### config.mk
export PLATFORM = ihp-sg13g2
export DESIGN_NAME = run_sequencer
export DESIGN_NICKNAME = d
export VERILOG_FILES = /design/src/rtl/run_sequencer.sv
export SDC_FILE = /design/constraint.sdc
export NUM_CORES = 1
export LEC_CHECK = 0
export ABC_AREA = 1
export BUFFER_PORTS_ARGS = -buffer_cell sg13g2_buf_2
export CORE_MARGIN = 20
export CORE_UTILIZATION = 48
export DETAILED_ROUTE_END_ITERATION = 8
export HOLD_SLACK_MARGIN = 0.1
export PLACE_DENSITY_LB_ADDON = 0.2
export SETUP_SLACK_MARGIN = 0.2
export SLEW_MARGIN = 15
export SYNTH_ARGS = -nofsm -noshare
export SYNTH_HDL_FRONTEND = slang
export SYNTH_SLANG_ARGS = --single-unit
### constraint.sdc
create_clock -name Clk -period 1.1 [get_ports Clk]
set_input_delay 0.22 -clock Clk [delete_from_list [all_inputs] [get_ports Clk]]
set_output_delay 0.22 -clock Clk [all_outputs]
set_load 0.05 [all_outputs]
### src/rtl/run_sequencer.sv
// Run-level controller: Start/Ack handshake, program launch, cycle count and watchdog.
// Optional single-step gating of CoreEn is enabled by defining RUN_SEQUENCER_STEP_EN.
module run_sequencer #(
   parameter int unsigned      PC_W        = 10,
   parameter int unsigned      CNT_W       = 16,
   parameter int unsigned      INIT_CYCLES = 2,
   parameter logic [CNT_W-1:0] TIMEOUT     = 16'hFFFF,
   parameter logic [PC_W-1:0]  PROG0_BASE  = 10'd0,
   parameter logic [PC_W-1:0]  PROG1_BASE  = 10'd256,
   parameter logic [PC_W-1:0]  PROG2_BASE  = 10'd512,
   parameter logic [PC_W-1:0]  PROG3_BASE  = 10'd768
) (
   input  logic             Clk,
   input  logic             Reset,
   input  logic             Start,
   input  logic [1:0]       ProgSel,
   input  logic             Halt,
`ifdef RUN_SEQUENCER_STEP_EN
   input  logic             StepMode,
   input  logic             Step,
`endif
   output logic             CoreInit,
   output logic             CoreEn,
   output logic             PCLoad,
   output logic [PC_W-1:0]  PCLoadAddr,
   output logic             Ack,
   output logic             Timeout,
   output logic [CNT_W-1:0] CycleCt
);

   localparam int unsigned INIT_W = (INIT_CYCLES > 1) ? $clog2(INIT_CYCLES) : 1;
   localparam logic [INIT_W-1:0] INIT_LAST = INIT_W'(INIT_CYCLES - 1);

   typedef enum logic [2:0] {IDLE, ARM, INIT, LOAD, RUN, DONE} state_e;

   state_e            state_q, state_d;
   logic [INIT_W-1:0] init_cnt_q, init_cnt_d;
   logic              core_init_q, core_init_d;
   logic              core_en_q, core_en_d;
   logic              pc_load_q, pc_load_d;
   logic [PC_W-1:0]   pc_addr_q, pc_addr_d;
   logic              ack_q, ack_d;
   logic              timeout_q, timeout_d;
   logic [CNT_W-1:0]  cyc_q, cyc_d;
   logic              en_req;

`ifdef RUN_SEQUENCER_STEP_EN
   logic step_q;

   always_ff @(posedge Clk or negedge Reset) begin
      if (!Reset) step_q <= 1'b0;
      else        step_q <= Step;
   end

   assign en_req = !StepMode || (Step && !step_q);
`else
   assign en_req = 1'b1;
`endif

   always_comb begin
      state_d    = state_q;
      init_cnt_d = init_cnt_q;
      pc_addr_d  = pc_addr_q;
      ack_d      = ack_q;
      timeout_d  = timeout_q;
      cyc_d      = cyc_q;

      case (state_q)
         IDLE: if (Start) state_d = ARM;
         ARM: begin
            if (!Start) begin
               state_d    = INIT;
               init_cnt_d = '0;
               case (ProgSel)
                  2'd0:    pc_addr_d = PROG0_BASE;
                  2'd1:    pc_addr_d = PROG1_BASE;
                  2'd2:    pc_addr_d = PROG2_BASE;
                  default: pc_addr_d = PROG3_BASE;
               endcase
            end
         end
         INIT: begin
            if (Start)                        state_d = ARM;
            else if (init_cnt_q == INIT_LAST) state_d = LOAD;
            else                              init_cnt_d = init_cnt_q + 1'b1;
         end
         LOAD: state_d = RUN;
         RUN: begin
            // Only enabled cycles count or honour Halt; Halt beats the watchdog.
            if (core_en_q) begin
               if (Halt) begin
                  state_d = DONE;
                  ack_d   = 1'b1;
               end else if (cyc_q == TIMEOUT - 1'b1) begin
                  state_d   = DONE;
                  ack_d     = 1'b1;
                  timeout_d = 1'b1;
                  cyc_d     = TIMEOUT;
               end else begin
                  cyc_d = cyc_q + 1'b1;
               end
            end
         end
         DONE: if (Start) state_d = ARM;
         default: state_d = IDLE;
      endcase

      if (state_d == ARM) begin
         ack_d     = 1'b0;
         timeout_d = 1'b0;
         cyc_d     = '0;
      end

      core_init_d = (state_d == IDLE) || (state_d == ARM) || (state_d == INIT);
      pc_load_d   = (state_d == LOAD);
      core_en_d   = (state_d == RUN) && en_req;
   end

   always_ff @(posedge Clk or negedge Reset) begin
      if (!Reset) begin
         state_q     <= IDLE;
         init_cnt_q  <= '0;
         core_init_q <= 1'b1;
         core_en_q   <= 1'b0;
         pc_load_q   <= 1'b0;
         pc_addr_q   <= PROG0_BASE;
         ack_q       <= 1'b0;
         timeout_q   <= 1'b0;
         cyc_q       <= '0;
      end else begin
         state_q     <= state_d;
         init_cnt_q  <= init_cnt_d;
         core_init_q <= core_init_d;
         core_en_q   <= core_en_d;
         pc_load_q   <= pc_load_d;
         pc_addr_q   <= pc_addr_d;
         ack_q       <= ack_d;
         timeout_q   <= timeout_d;
         cyc_q       <= cyc_d;
      end
   end

   assign CoreInit   = core_init_q;
   assign CoreEn     = core_en_q;
   assign PCLoad     = pc_load_q;
   assign PCLoadAddr = pc_addr_q;
   assign Ack        = ack_q;
   assign Timeout    = timeout_q;
   assign CycleCt    = cyc_q;

endmodule
==> flow_summary.toml, run 1 <==
[yosys]
ys_ff_latch = 27
yosys_warnings = 1
synth.largest_area_cell = "dfrbpq_1"
synth_seq_area_share_pct = 52.3
synth_cells = 173
synth_most_common_cell = "nand2_1"
ys.flop_type = "dfrbpq_1"
synthTopCellsByCount = "28 x nand2_1, 27 x dfrbpq_1, 24 x inv_1"
syn-mean-instance-area_um2 = 14.6
syn-cell-area_um2 = 2530
synth_top_area_share_pct = 52.3
synth_cell_types = 25
synth.area.top_cells = "dfrbpq_1 52%, nand2_1 8.0%, nor2_1 6.6%"

[detailed_routing]
dr_total_vias = 1348
drcViolationCount = 0
dr_wl_metal3_mm = 2.36
wl_metal4_um = 222
via_per_inst = 5.44
drt-metal2-wl_mm = 2.96
drt-initial-drc-count = 81
first_pass_iters = 4
routed_wl_mm = 5.54
wire_per_inst_um = 22.3
ant_nets = 0

[sta]
worst_pin_slew_ns = 0.236
finalSetupViolCount = 11
timing.hold.ws_ns = 0.208
period_needed_ns = 1.12
setup-tns-final_ns = -0.113
setup_ws_ns = -0.0192
timing.final.crit_share_pct = 102
timing.fmax_ghz = 0.894
hold_viol = 0
rsz0062_at_grt = "true"
finalMaxSlewViolations = 0
drv_fanout = 0
clock-skew-final_ns = 0.00835
slew_headroom_pct = 90.6

[worst_setup_path]
r2r-end = "CycleCt[12]$_DFFE_PN0P_"
path_max_fanout = 5
critPathLaunchType = "flip-flop"
reg2reg_from = "state_q[2]$_DFF_PN0_"
crit_type = "flip-flop to flip-flop"
reg2reg_depth = 9
r2r_slack_ns = -0.02
crit_path_end_kind = "flip-flop"
critPathRequiredTime_ns = 1.19
worst_ep_arrival_time_ns = 1.21

[worst_hold_path]
hold_end = "PCLoadAddr[9]$_DFFE_PN0P_"
whs_path_depth = 2
worstHoldStart = "ProgSel[1]"
hold_class = "input port to flip-flop"

[floorplanning]
io_pins = 37
initial_core_util_pct = 51.6
num_rows = 18
coreArea_um2 = 4900
die_y_um = 113
die-area_um2 = 12700
die_w_um = 113
taps = 0

[clock_network]
cts-htree-levels = 2
clk_latency_ns = 0.20
tritoncts = "built"
cts_buffer_depth = 2
cts_num_sinks = 27
path_clk_slew_ns = 0.05
root_buffer = "buf_4"
cts-buffers-inserted = 5

[place]
place_inst = 215
place_area_um2 = 3020
dpl_worst_slack_ns = -0.0640
numPortBuffers = 28
dp_hpwl_mm = 3.99
place_congestion = 0.504

[global_route]
grt_max_degree = 9
track_usage_pct = 6.02
grt_first_pass_wirelength_mm = 8.32
grt_pass1_vias = 1331
grt_antenna_before_repair = 0
grt_overflow = 0

[layout]
fin_cells = 248
drive_gt1_share_pct = 45.2
syn_to_final_growth_pct = 36.6
fillerInstances = 247
regArea_um2 = 1360
final_cell_area_um2 = 3450
final_nets = 253
antenna_cells = 0
multiInputGateArea_um2 = 1170

[power_and_ir_drop]
irDropWorstVdd_mv = 16.3
p_per_area_nw_per_um2 = 898
power.leakage_nw = 109

[job]
drv_cap = 0

[run_status]
violations = "negative setup slack"
status = "complete, but fails checks"
[worst max-delay path by stage]
stage,from,end,slack (ns)
final,state_q[2]$_DFF_PN0_,CycleCt[12]$_DFFE_PN0P_,-0.02
after global routing,state_q[2]$_DFF_PN0_,CycleCt[11]$_DFFE_PN0P_,-0.08
after CTS,state_q[2]$_DFF_PN0_,CycleCt[5]$_DFFE_PN0P_,0.00009
after detailed placement,state_q[1]$_DFF_PN0_,CycleCt[3]$_DFFE_PN0P_,-0.06
after global placement,Start,CycleCt[0]$_DFFE_PN0P_,-0.02
after floorplan,state_q[2]$_DFF_PN0_,CycleCt[9]$_DFFE_PN0P_,0.02
[sequential cells by signal, summed over array words and instances, names as in the netlist]
register    flops
Ack             1
PCLoad          1
state_q         3
init_cnt_q      1
CycleCt        16
CoreEn          1
Timeout         1
PCLoadAddr      2
CoreInit        1
[timing repair]
action	4_1_cts	5_1_grt
setup buffers	14	11
gates resized for setup	20	15
hold buffers	0	0
setup endpoints to repair	22	27
pin swaps	9	5
[per-stage QoR]
step / utilization [%] / total power [mW]
after CTS: 67.5 / 3.05
after global placement: 61.6 / 2.42
after floorplan: - / 2.25
after detailed placement: 61.6 / 2.44
final: 70.5 / 3.10
after global routing: 70.5 / 3.24
[cells in the final DEF, fill, tap and decap left out]
| master | Yosys | final |
|---|---|---|
| a21oi_1 | 6 | 2 |
| a21oi_2 | 0 | 4 |
| a22oi_1 | 1 | 1 |
| and2_1 | 4 | 4 |
| buf_1 | 8 | 36 |
| buf_2 | 0 | 30 |
| buf_4 | 1 | 7 |
| buf_8 | 0 | 3 |
| dfrbpq_1 | 27 | 7 |
| dfrbpq_2 | 0 | 20 |
| inv_1 | 24 | 19 |
| inv_2 | 0 | 4 |
| inv_4 | 1 | 3 |
| mux2_1 | 2 | 2 |
| nand2_1 | 28 | 16 |
| nand2_2 | 1 | 13 |
| nand2b_1 | 2 | 2 |
| nand3_1 | 10 | 10 |
| nand4_1 | 2 | 2 |
| nor2_1 | 23 | 11 |
| nor2_2 | 1 | 13 |
| nor2b_1 | 4 | 2 |
| nor2b_2 | 2 | 4 |
| nor3_1 | 16 | 7 |
| nor3_2 | 1 | 10 |
| nor4_2 | 1 | 1 |
| o21ai_1 | 4 | 4 |
| tielo | 1 | 8 |
| xnor2_1 | 1 | 1 |
| xor2_1 | 2 | 2 |
[cell type report]
cell class	count	area share, %
Clock buffer	7	2.52
Sequential cell	27	39.3
Clock inverter	1	0.158
Multi-Input combinational cell	111	33.8
Timing Repair Buffer	69	17.9
Tie cell	8	1.68
Inverter	25	4.62
[logic make-up (layout without fill, tap and decap cells)]
kind of cell	after synthesis	after routing	synth area share, %
buffers and inverters	34	102	8.46
AOI/OAI and AO/OA	11	11	4.02
other	1	8	0.287
muxes	2	2	1.43
DFF	27	27	52.3
xor gates and xnor gates	3	3	1.72
and+or+nand+nor	95	95	31.8
[metal layers]
layer	vias to the layer above	global-route usage (%)	share of wire (%)
Metal1	706	-	-
Metal2	596	15.1	53
Metal3	46	9.69	43
Metal4	0	0	4.0
Metal5	-	0	0
[critical path, cell delays in order, from the launching register on]
cell and delay (ns):
dfrbpq_2 0.22, buf_1 0.09, nor3_2 0.12, nand2_1 0.07
nand2_1 0.06, nor2_2 0.05, nor2b_2 0.09, nor2b_2 0.13
buf_2 0.13, nor3_2 0.04
[power by group]
part | switching [mW] | internal [mW] | total [mW]
combinational | 0.632 | 0.438 | 1.07
sequential | 0.0755 | 1.55 | 1.63
clock | 0.214 | 0.191 | 0.406
(Power assumes the default switching activity.)
==> run 2, diff against run 1 <==
CELL_PAD_IN_SITES_DETAIL_PLACEMENT = 1   (was unset)
CELL_PAD_IN_SITES_GLOBAL_PLACEMENT = 1   (was unset)
CORE_UTILIZATION = 37   (was 48)
==> run 2 against run 1 <==
Against the previous run:
- the run still ends with negative setup slack unresolved
- core utilization is 17 points lower
- sequential power hardly changed
- final cell count is 2.0% lower
- routed wire length is 11% higher
- fmax is 4.3% lower
- global-route usage is 0.52 points lower
- combinational power is 10% higher
- die area is 19% higher
- clock power is 1% higher
- critical path depth is 1 higher
- via count is 0.22% lower
- non-clock buffer count is 5 lower
==> flow_summary.toml, run 2 (synthesis results as in run 1) <==
[global_route]
grt_pass1_vias = 1398
grt_overflow = 0
grt_first_pass_wirelength_mm = 9.22
track_usage_pct = 5.51
grt_max_degree = 9
grt_antenna_before_repair = 0

[clock_network]
cts-buffers-inserted = 5
root_buffer = "buf_4"
cts_buffer_depth = 2
tritoncts = "built"
cts_num_sinks = 27
clk_latency_ns = 0.20
path_clk_slew_ns = 0.05
cts-htree-levels = 2
holdBufCountCts = 0

[sta]
timing.final.crit_share_pct = 106
period_needed_ns = 1.17
slew_headroom_pct = 91.2
drv_fanout = 0
timing.fmax_ghz = 0.855
worst_pin_slew_ns = 0.220
finalMaxSlewViolations = 0
rsz0062_at_grt = "true"
clock-skew-final_ns = 0.00294
setup_ws_ns = -0.0690
finalSetupViolCount = 10
hold_viol = 0

[worst_setup_path]
path_max_fanout = 8
critPathBufInv = 3
worst_ep_arrival_time_ns = 1.26
critPathRequiredTime_ns = 1.19
worst_path_max_delay_cell = "dfrbpq_2"
r2r_slack_ns = -0.07
crit_path_end_kind = "flip-flop"
critPathLaunchType = "flip-flop"
crit_family = "simple AND/OR/NAND/NOR gates"
slowest_delay_ns = 0.22
path_cells = "inv_2, nor3_1, o21ai_1, nand2_1, nor2_2, nor2b_2, nor2b_2, buf_8, buf_8, nor2_2"
crit_type = "flip-flop to flip-flop"

[floorplanning]
coreArea_um2 = 6520
die_y_um = 123
initial_core_util_pct = 38.8
io_pins = 37
die-area_um2 = 15100
num_rows = 21
taps = 0
die_w_um = 123

[detailed_routing]
first_pass_iters = 4
wire_per_inst_um = 25.3
ant_nets = 0
dr_total_vias = 1345
drt-initial-drc-count = 53
routed_wl_mm = 6.15
drcViolationCount = 0
via_per_inst = 5.53

[place]
place_congestion = 0.513
numPortBuffers = 28
dp_hpwl_mm = 4.51
place_inst = 216

[layout]
largest_reg_flops = 16
antenna_cells = 0
drive_gt1_share_pct = 53.5
final_util_pct = 53.8
syn_to_final_growth_pct = 38.6
final_common_cell = "buf_2"
final_nets = 248
fin_cells = 243
fillerInstances = 466
mostFrequentLayoutCells = "37 x buf_2, 22 x buf_1, 20 x dfrbpq_2"

[power_and_ir_drop]
power.leakage_nw = 183
irDropWorstVdd_mv = 9.58
p_per_area_nw_per_um2 = 916

[run_status]
violations = "negative setup slack"
status = "complete, but fails checks"

[worst_hold_path]
hold_class = "input port to flip-flop"

[job]
drv_cap = 0
-- run 2: cell types whose count changed in the layout (fill, tap and decap cells not counted), moves of 3 or more --
| cell | previous run | this run |
|---|---|---|
| buf_1 | 36 | 22 |
| inv_2 | 4 | 7 |
| buf_8 | 3 | 6 |
| buf_2 | 30 | 37 |
-- run 2: final timing paths --
kind	startpoint	end	cells after the start
max	state_q[1]$_DFF_PN0_	CycleCt[6]$_DFFE_PN0P_	10
min	ProgSel[1]	PCLoadAddr[9]$_DFFE_PN0P_	2
max reg2reg	state_q[1]$_DFF_PN0_	CycleCt[6]$_DFFE_PN0P_	10
min reg2reg	Timeout$_DFFE_PN0P_	Timeout$_DFFE_PN0P_	2
max in group asynchronous	Reset	CycleCt[2]$_DFFE_PN0P_	2
min in group asynchronous	Reset	CycleCt[4]$_DFFE_PN0P_	1
-- run 2: per-stage QoR --
stage	setup slack (ns)	total power [mW]	setup TNS [ns]	hold slack (ns)	area, µm²
final	-0.0690	3.21	-0.235	0.206	3510
after floorplan	0.0248	2.25	0	0.278	2720
after detailed placement	-0.0597	2.60	-0.549	0.288	3060
after global routing	-0.148	3.35	-1.66	0.196	3510
after CTS	-0.0176	3.16	-0.0336	0.201	3380
after global placement	0.00136	2.57	0	0.284	3060
-- run 2: repair_timing --
action,in CTS,in global routing
setup buffers,12,7
gates resized for setup,27,21
setup endpoints to repair,26,29
pin swaps,11,4
-- run 2: routing by layer --
layer   wire [µm]  vias up  track usage (%)  share of wire [%]
Metal2       3450      625             14.2                 56
Metal4        128        0                0                2.1
Metal1          -      693                -                  -
Metal3       2570       27             8.55                 42
Metal5          0        -                0                  0
-- run 2: power breakdown --
part	switching [mW]	internal, mW
Clock	0.221	0.191
Sequential	0.0686	1.55
Combinational	0.677	0.502
Total	0.967	2.25
-- run 2: layout make-up --
| class | count | area (µm²) | share of cell area (%) |
|---|---|---|---|
| clock buffers | 7 | 87.1 | 2.48 |
| multi-input cells | 111 | 1200 | 34.2 |
| flip-flops and latches | 27 | 1360 | 38.8 |
| tie cells | 8 | 58.1 | 1.66 |
| repair buffers | 64 | 637 | 18.2 |
| clock inverters | 1 | 5.44 | 0.155 |
| inverters | 25 | 160 | 4.55 |
==> run 3, diff against run 2 <==
MAX_ROUTING_LAYER = Metal4   (was unset)
==> run 3 against run 2 <==
Against the previous run:
- the flow still finishes with violations (negative setup slack)
- combinational power barely moved
- core utilization rose by 0.17 points
- via count barely moved
- routed wire length rose by 0.39%
- sequential share of layout area fell by 0.12 points
- critical path type unchanged
- largest cell class unchanged
==> flow_summary.toml, run 3 (synthesis results as in run 1) <==
[floorplanning]
die_w_um = 123
taps = 0
die_y_um = 123
num_rows = 21
die-area_um2 = 15100
io_pins = 37
initial_core_util_pct = 38.8
coreArea_um2 = 6520

[detailed_routing]
wire_per_inst_um = 25.2
drt-initial-drc-count = 49
drt-metal2-wl_mm = 3.48
drcViolationCount = 0
via_per_inst = 5.49
wl_metal4_um = 122
routed_wl_mm = 6.17
ant_nets = 0
dr_total_vias = 1346
dr_wl_metal3_mm = 2.57
routed.top_layer = "Metal4"
first_pass_iters = 4

[layout]
final_cell_area_um2 = 3520
fin_cells = 245
drive_gt1_share_pct = 52.7
multiInputGateArea_um2 = 1200
mostFrequentLayoutCells = "37 x buf_2, 24 x buf_1, 20 x dfrbpq_2"
antenna_cells = 0
syn_to_final_growth_pct = 39.0
fillerInstances = 465
final_nets = 250
final_common_cell = "buf_2"
regArea_um2 = 1360
final_util_pct = 54.0
largest_reg_flops = 16

[clock_network]
root_buffer = "buf_4"
path_clk_slew_ns = 0.05
cts-htree-levels = 2
clk_latency_ns = 0.20
tritoncts = "built"
cts_buffer_depth = 2
cts-buffers-inserted = 5
cts_num_sinks = 27

[worst_setup_path]
crit_family = "simple AND/OR/NAND/NOR gates"
reg2reg_from = "state_q[0]$_DFF_PN0_"
worst_path_max_delay_cell = "dfrbpq_2"
path_cells = "buf_1, nand3_1, a22oi_1, nor2_2, nor2b_2, nor2b_2, buf_8, buf_8, nor2_2"
r2r-end = "CycleCt[6]$_DFFE_PN0P_"
path_max_fanout = 8
critPathRequiredTime_ns = 1.19
reg2reg_depth = 9
worst_ep_arrival_time_ns = 1.24
critPathBufInv = 3
slowest_delay_ns = 0.22
critPathLaunchType = "flip-flop"
crit_path_end_kind = "flip-flop"
r2r_slack_ns = -0.05
startpoint = "state_q[0]$_DFF_PN0_"
crit_type = "flip-flop to flip-flop"

[power_and_ir_drop]
p_clk_share_pct = 12.7
power.internal_mw = 2.25
p_per_area_nw_per_um2 = 915
pwr-share-comb_pct = 36.9
switchingPower_uw = 965
pwr-share-seq_pct = 50.4
power.leakage_nw = 183
swShare_pct = 30.0
irDropWorstVdd_mv = 5.78

[place]
place_inst = 216
place_congestion = 0.637
place_area_um2 = 3060
dp_hpwl_mm = 4.51
dpl_worst_slack_ns = -0.0597
numPortBuffers = 28

[sta]
drv_fanout = 0
worst_pin_slew_ns = 0.220
finalMaxSlewViolations = 0
timing.final.crit_share_pct = 105
timing.fmax_ghz = 0.869
finalSetupViolCount = 4
rsz0062_at_grt = "true"
slew_headroom_pct = 91.2
hold_viol = 0
setup_ws_ns = -0.0501
timing.hold.ws_ns = 0.204
clock-skew-final_ns = 0.00365
period_needed_ns = 1.15

[global_route]
grt_max_degree = 9
grt_antenna_before_repair = 0
track_usage_pct = 7.65
grt_overflow = 0
grt_first_pass_wirelength_mm = 9.26
grt_pass1_vias = 1407

[run_status]
status = "complete, but fails checks"
violations = "negative setup slack"

[worst_hold_path]
whs_path_depth = 2
worstHoldStart = "ProgSel[1]"
hold_end = "PCLoadAddr[9]$_DFFE_PN0P_"
hold_class = "input port to flip-flop"

[job]
drv_cap = 0
## run 3: changes by cell type in the layout (fill, tap and decap cells not counted)
cell | before | now
buf_1 | 22 | 24
nor2_1 | 11 | 12
nor2_2 | 13 | 12
## run 3: what timing repair did
action | CTS | global route
setup endpoints to repair | 26 | 29
pin swaps | 11 | 5
hold buffers | 0 | 0
setup buffers | 12 | 9
gates resized for setup | 27 | 20
## run 3: area by class of cell
type	count	share of cell area (%)
multi-input cells	111	34.0
repair buffers	66	18.5
flip-flops and latches	27	38.6
clock inverters	1	0.155
clock buffers	7	2.48
tie cells	8	1.65
inverters	25	4.54
## run 3: metal layers
| metal | up-vias | track usage (%) |
|---|---|---|
| Metal1 | 697 | - |
| Metal2 | 620 | 14.1 |
| Metal3 | 29 | 8.55 |
| Metal4 | 0 | 0 |
| Metal5 | - | - |
## run 3: how the worst max path moves through the flow
stage	cells past startpoint	slack, ns	to
6_report	9	-0.05	CycleCt[6]$_DFFE_PN0P_
4_1_cts	9	-0.02	CycleCt[13]$_DFFE_PN0P_
5_1_grt	10	-0.14	CycleCt[6]$_DFFE_PN0P_
3_3_place_gp	8	0.001	CycleCt[1]$_DFFE_PN0P_
3_5_place_dp	10	-0.06	CycleCt[7]$_DFFE_PN0P_
2_1_floorplan	7	0.02	CycleCt[9]$_DFFE_PN0P_
## run 3: power groups by stage
stage,Sequential [mW],Clock (mW),Combinational [mW]
after floorplan,1.74,0,0.507
after global placement,1.62,0,0.944
after detailed placement,1.63,0,0.971
after CTS,1.62,0.420,1.12
after global routing,1.62,0.453,1.28
final,1.62,0.409,1.19
## run 3: stage by stage
step	power, mW	TNS, ns
floorplan	2.25	0
global placement	2.57	0
detailed placement	2.60	-0.549
CTS	3.16	-0.0336
global route	3.36	-1.54
finish	3.22	-0.143
## run 3: worst register-to-register path, delay by kind of cell, from the launching register on
kind | cells | stage delay [ns]
AND/OR/NAND/NOR | 5 | 0.41
AO/OA/AOI/OAI | 1 | 0.12
buffers and inverters | 3 | 0.29
flip-flops | 1 | 0.22
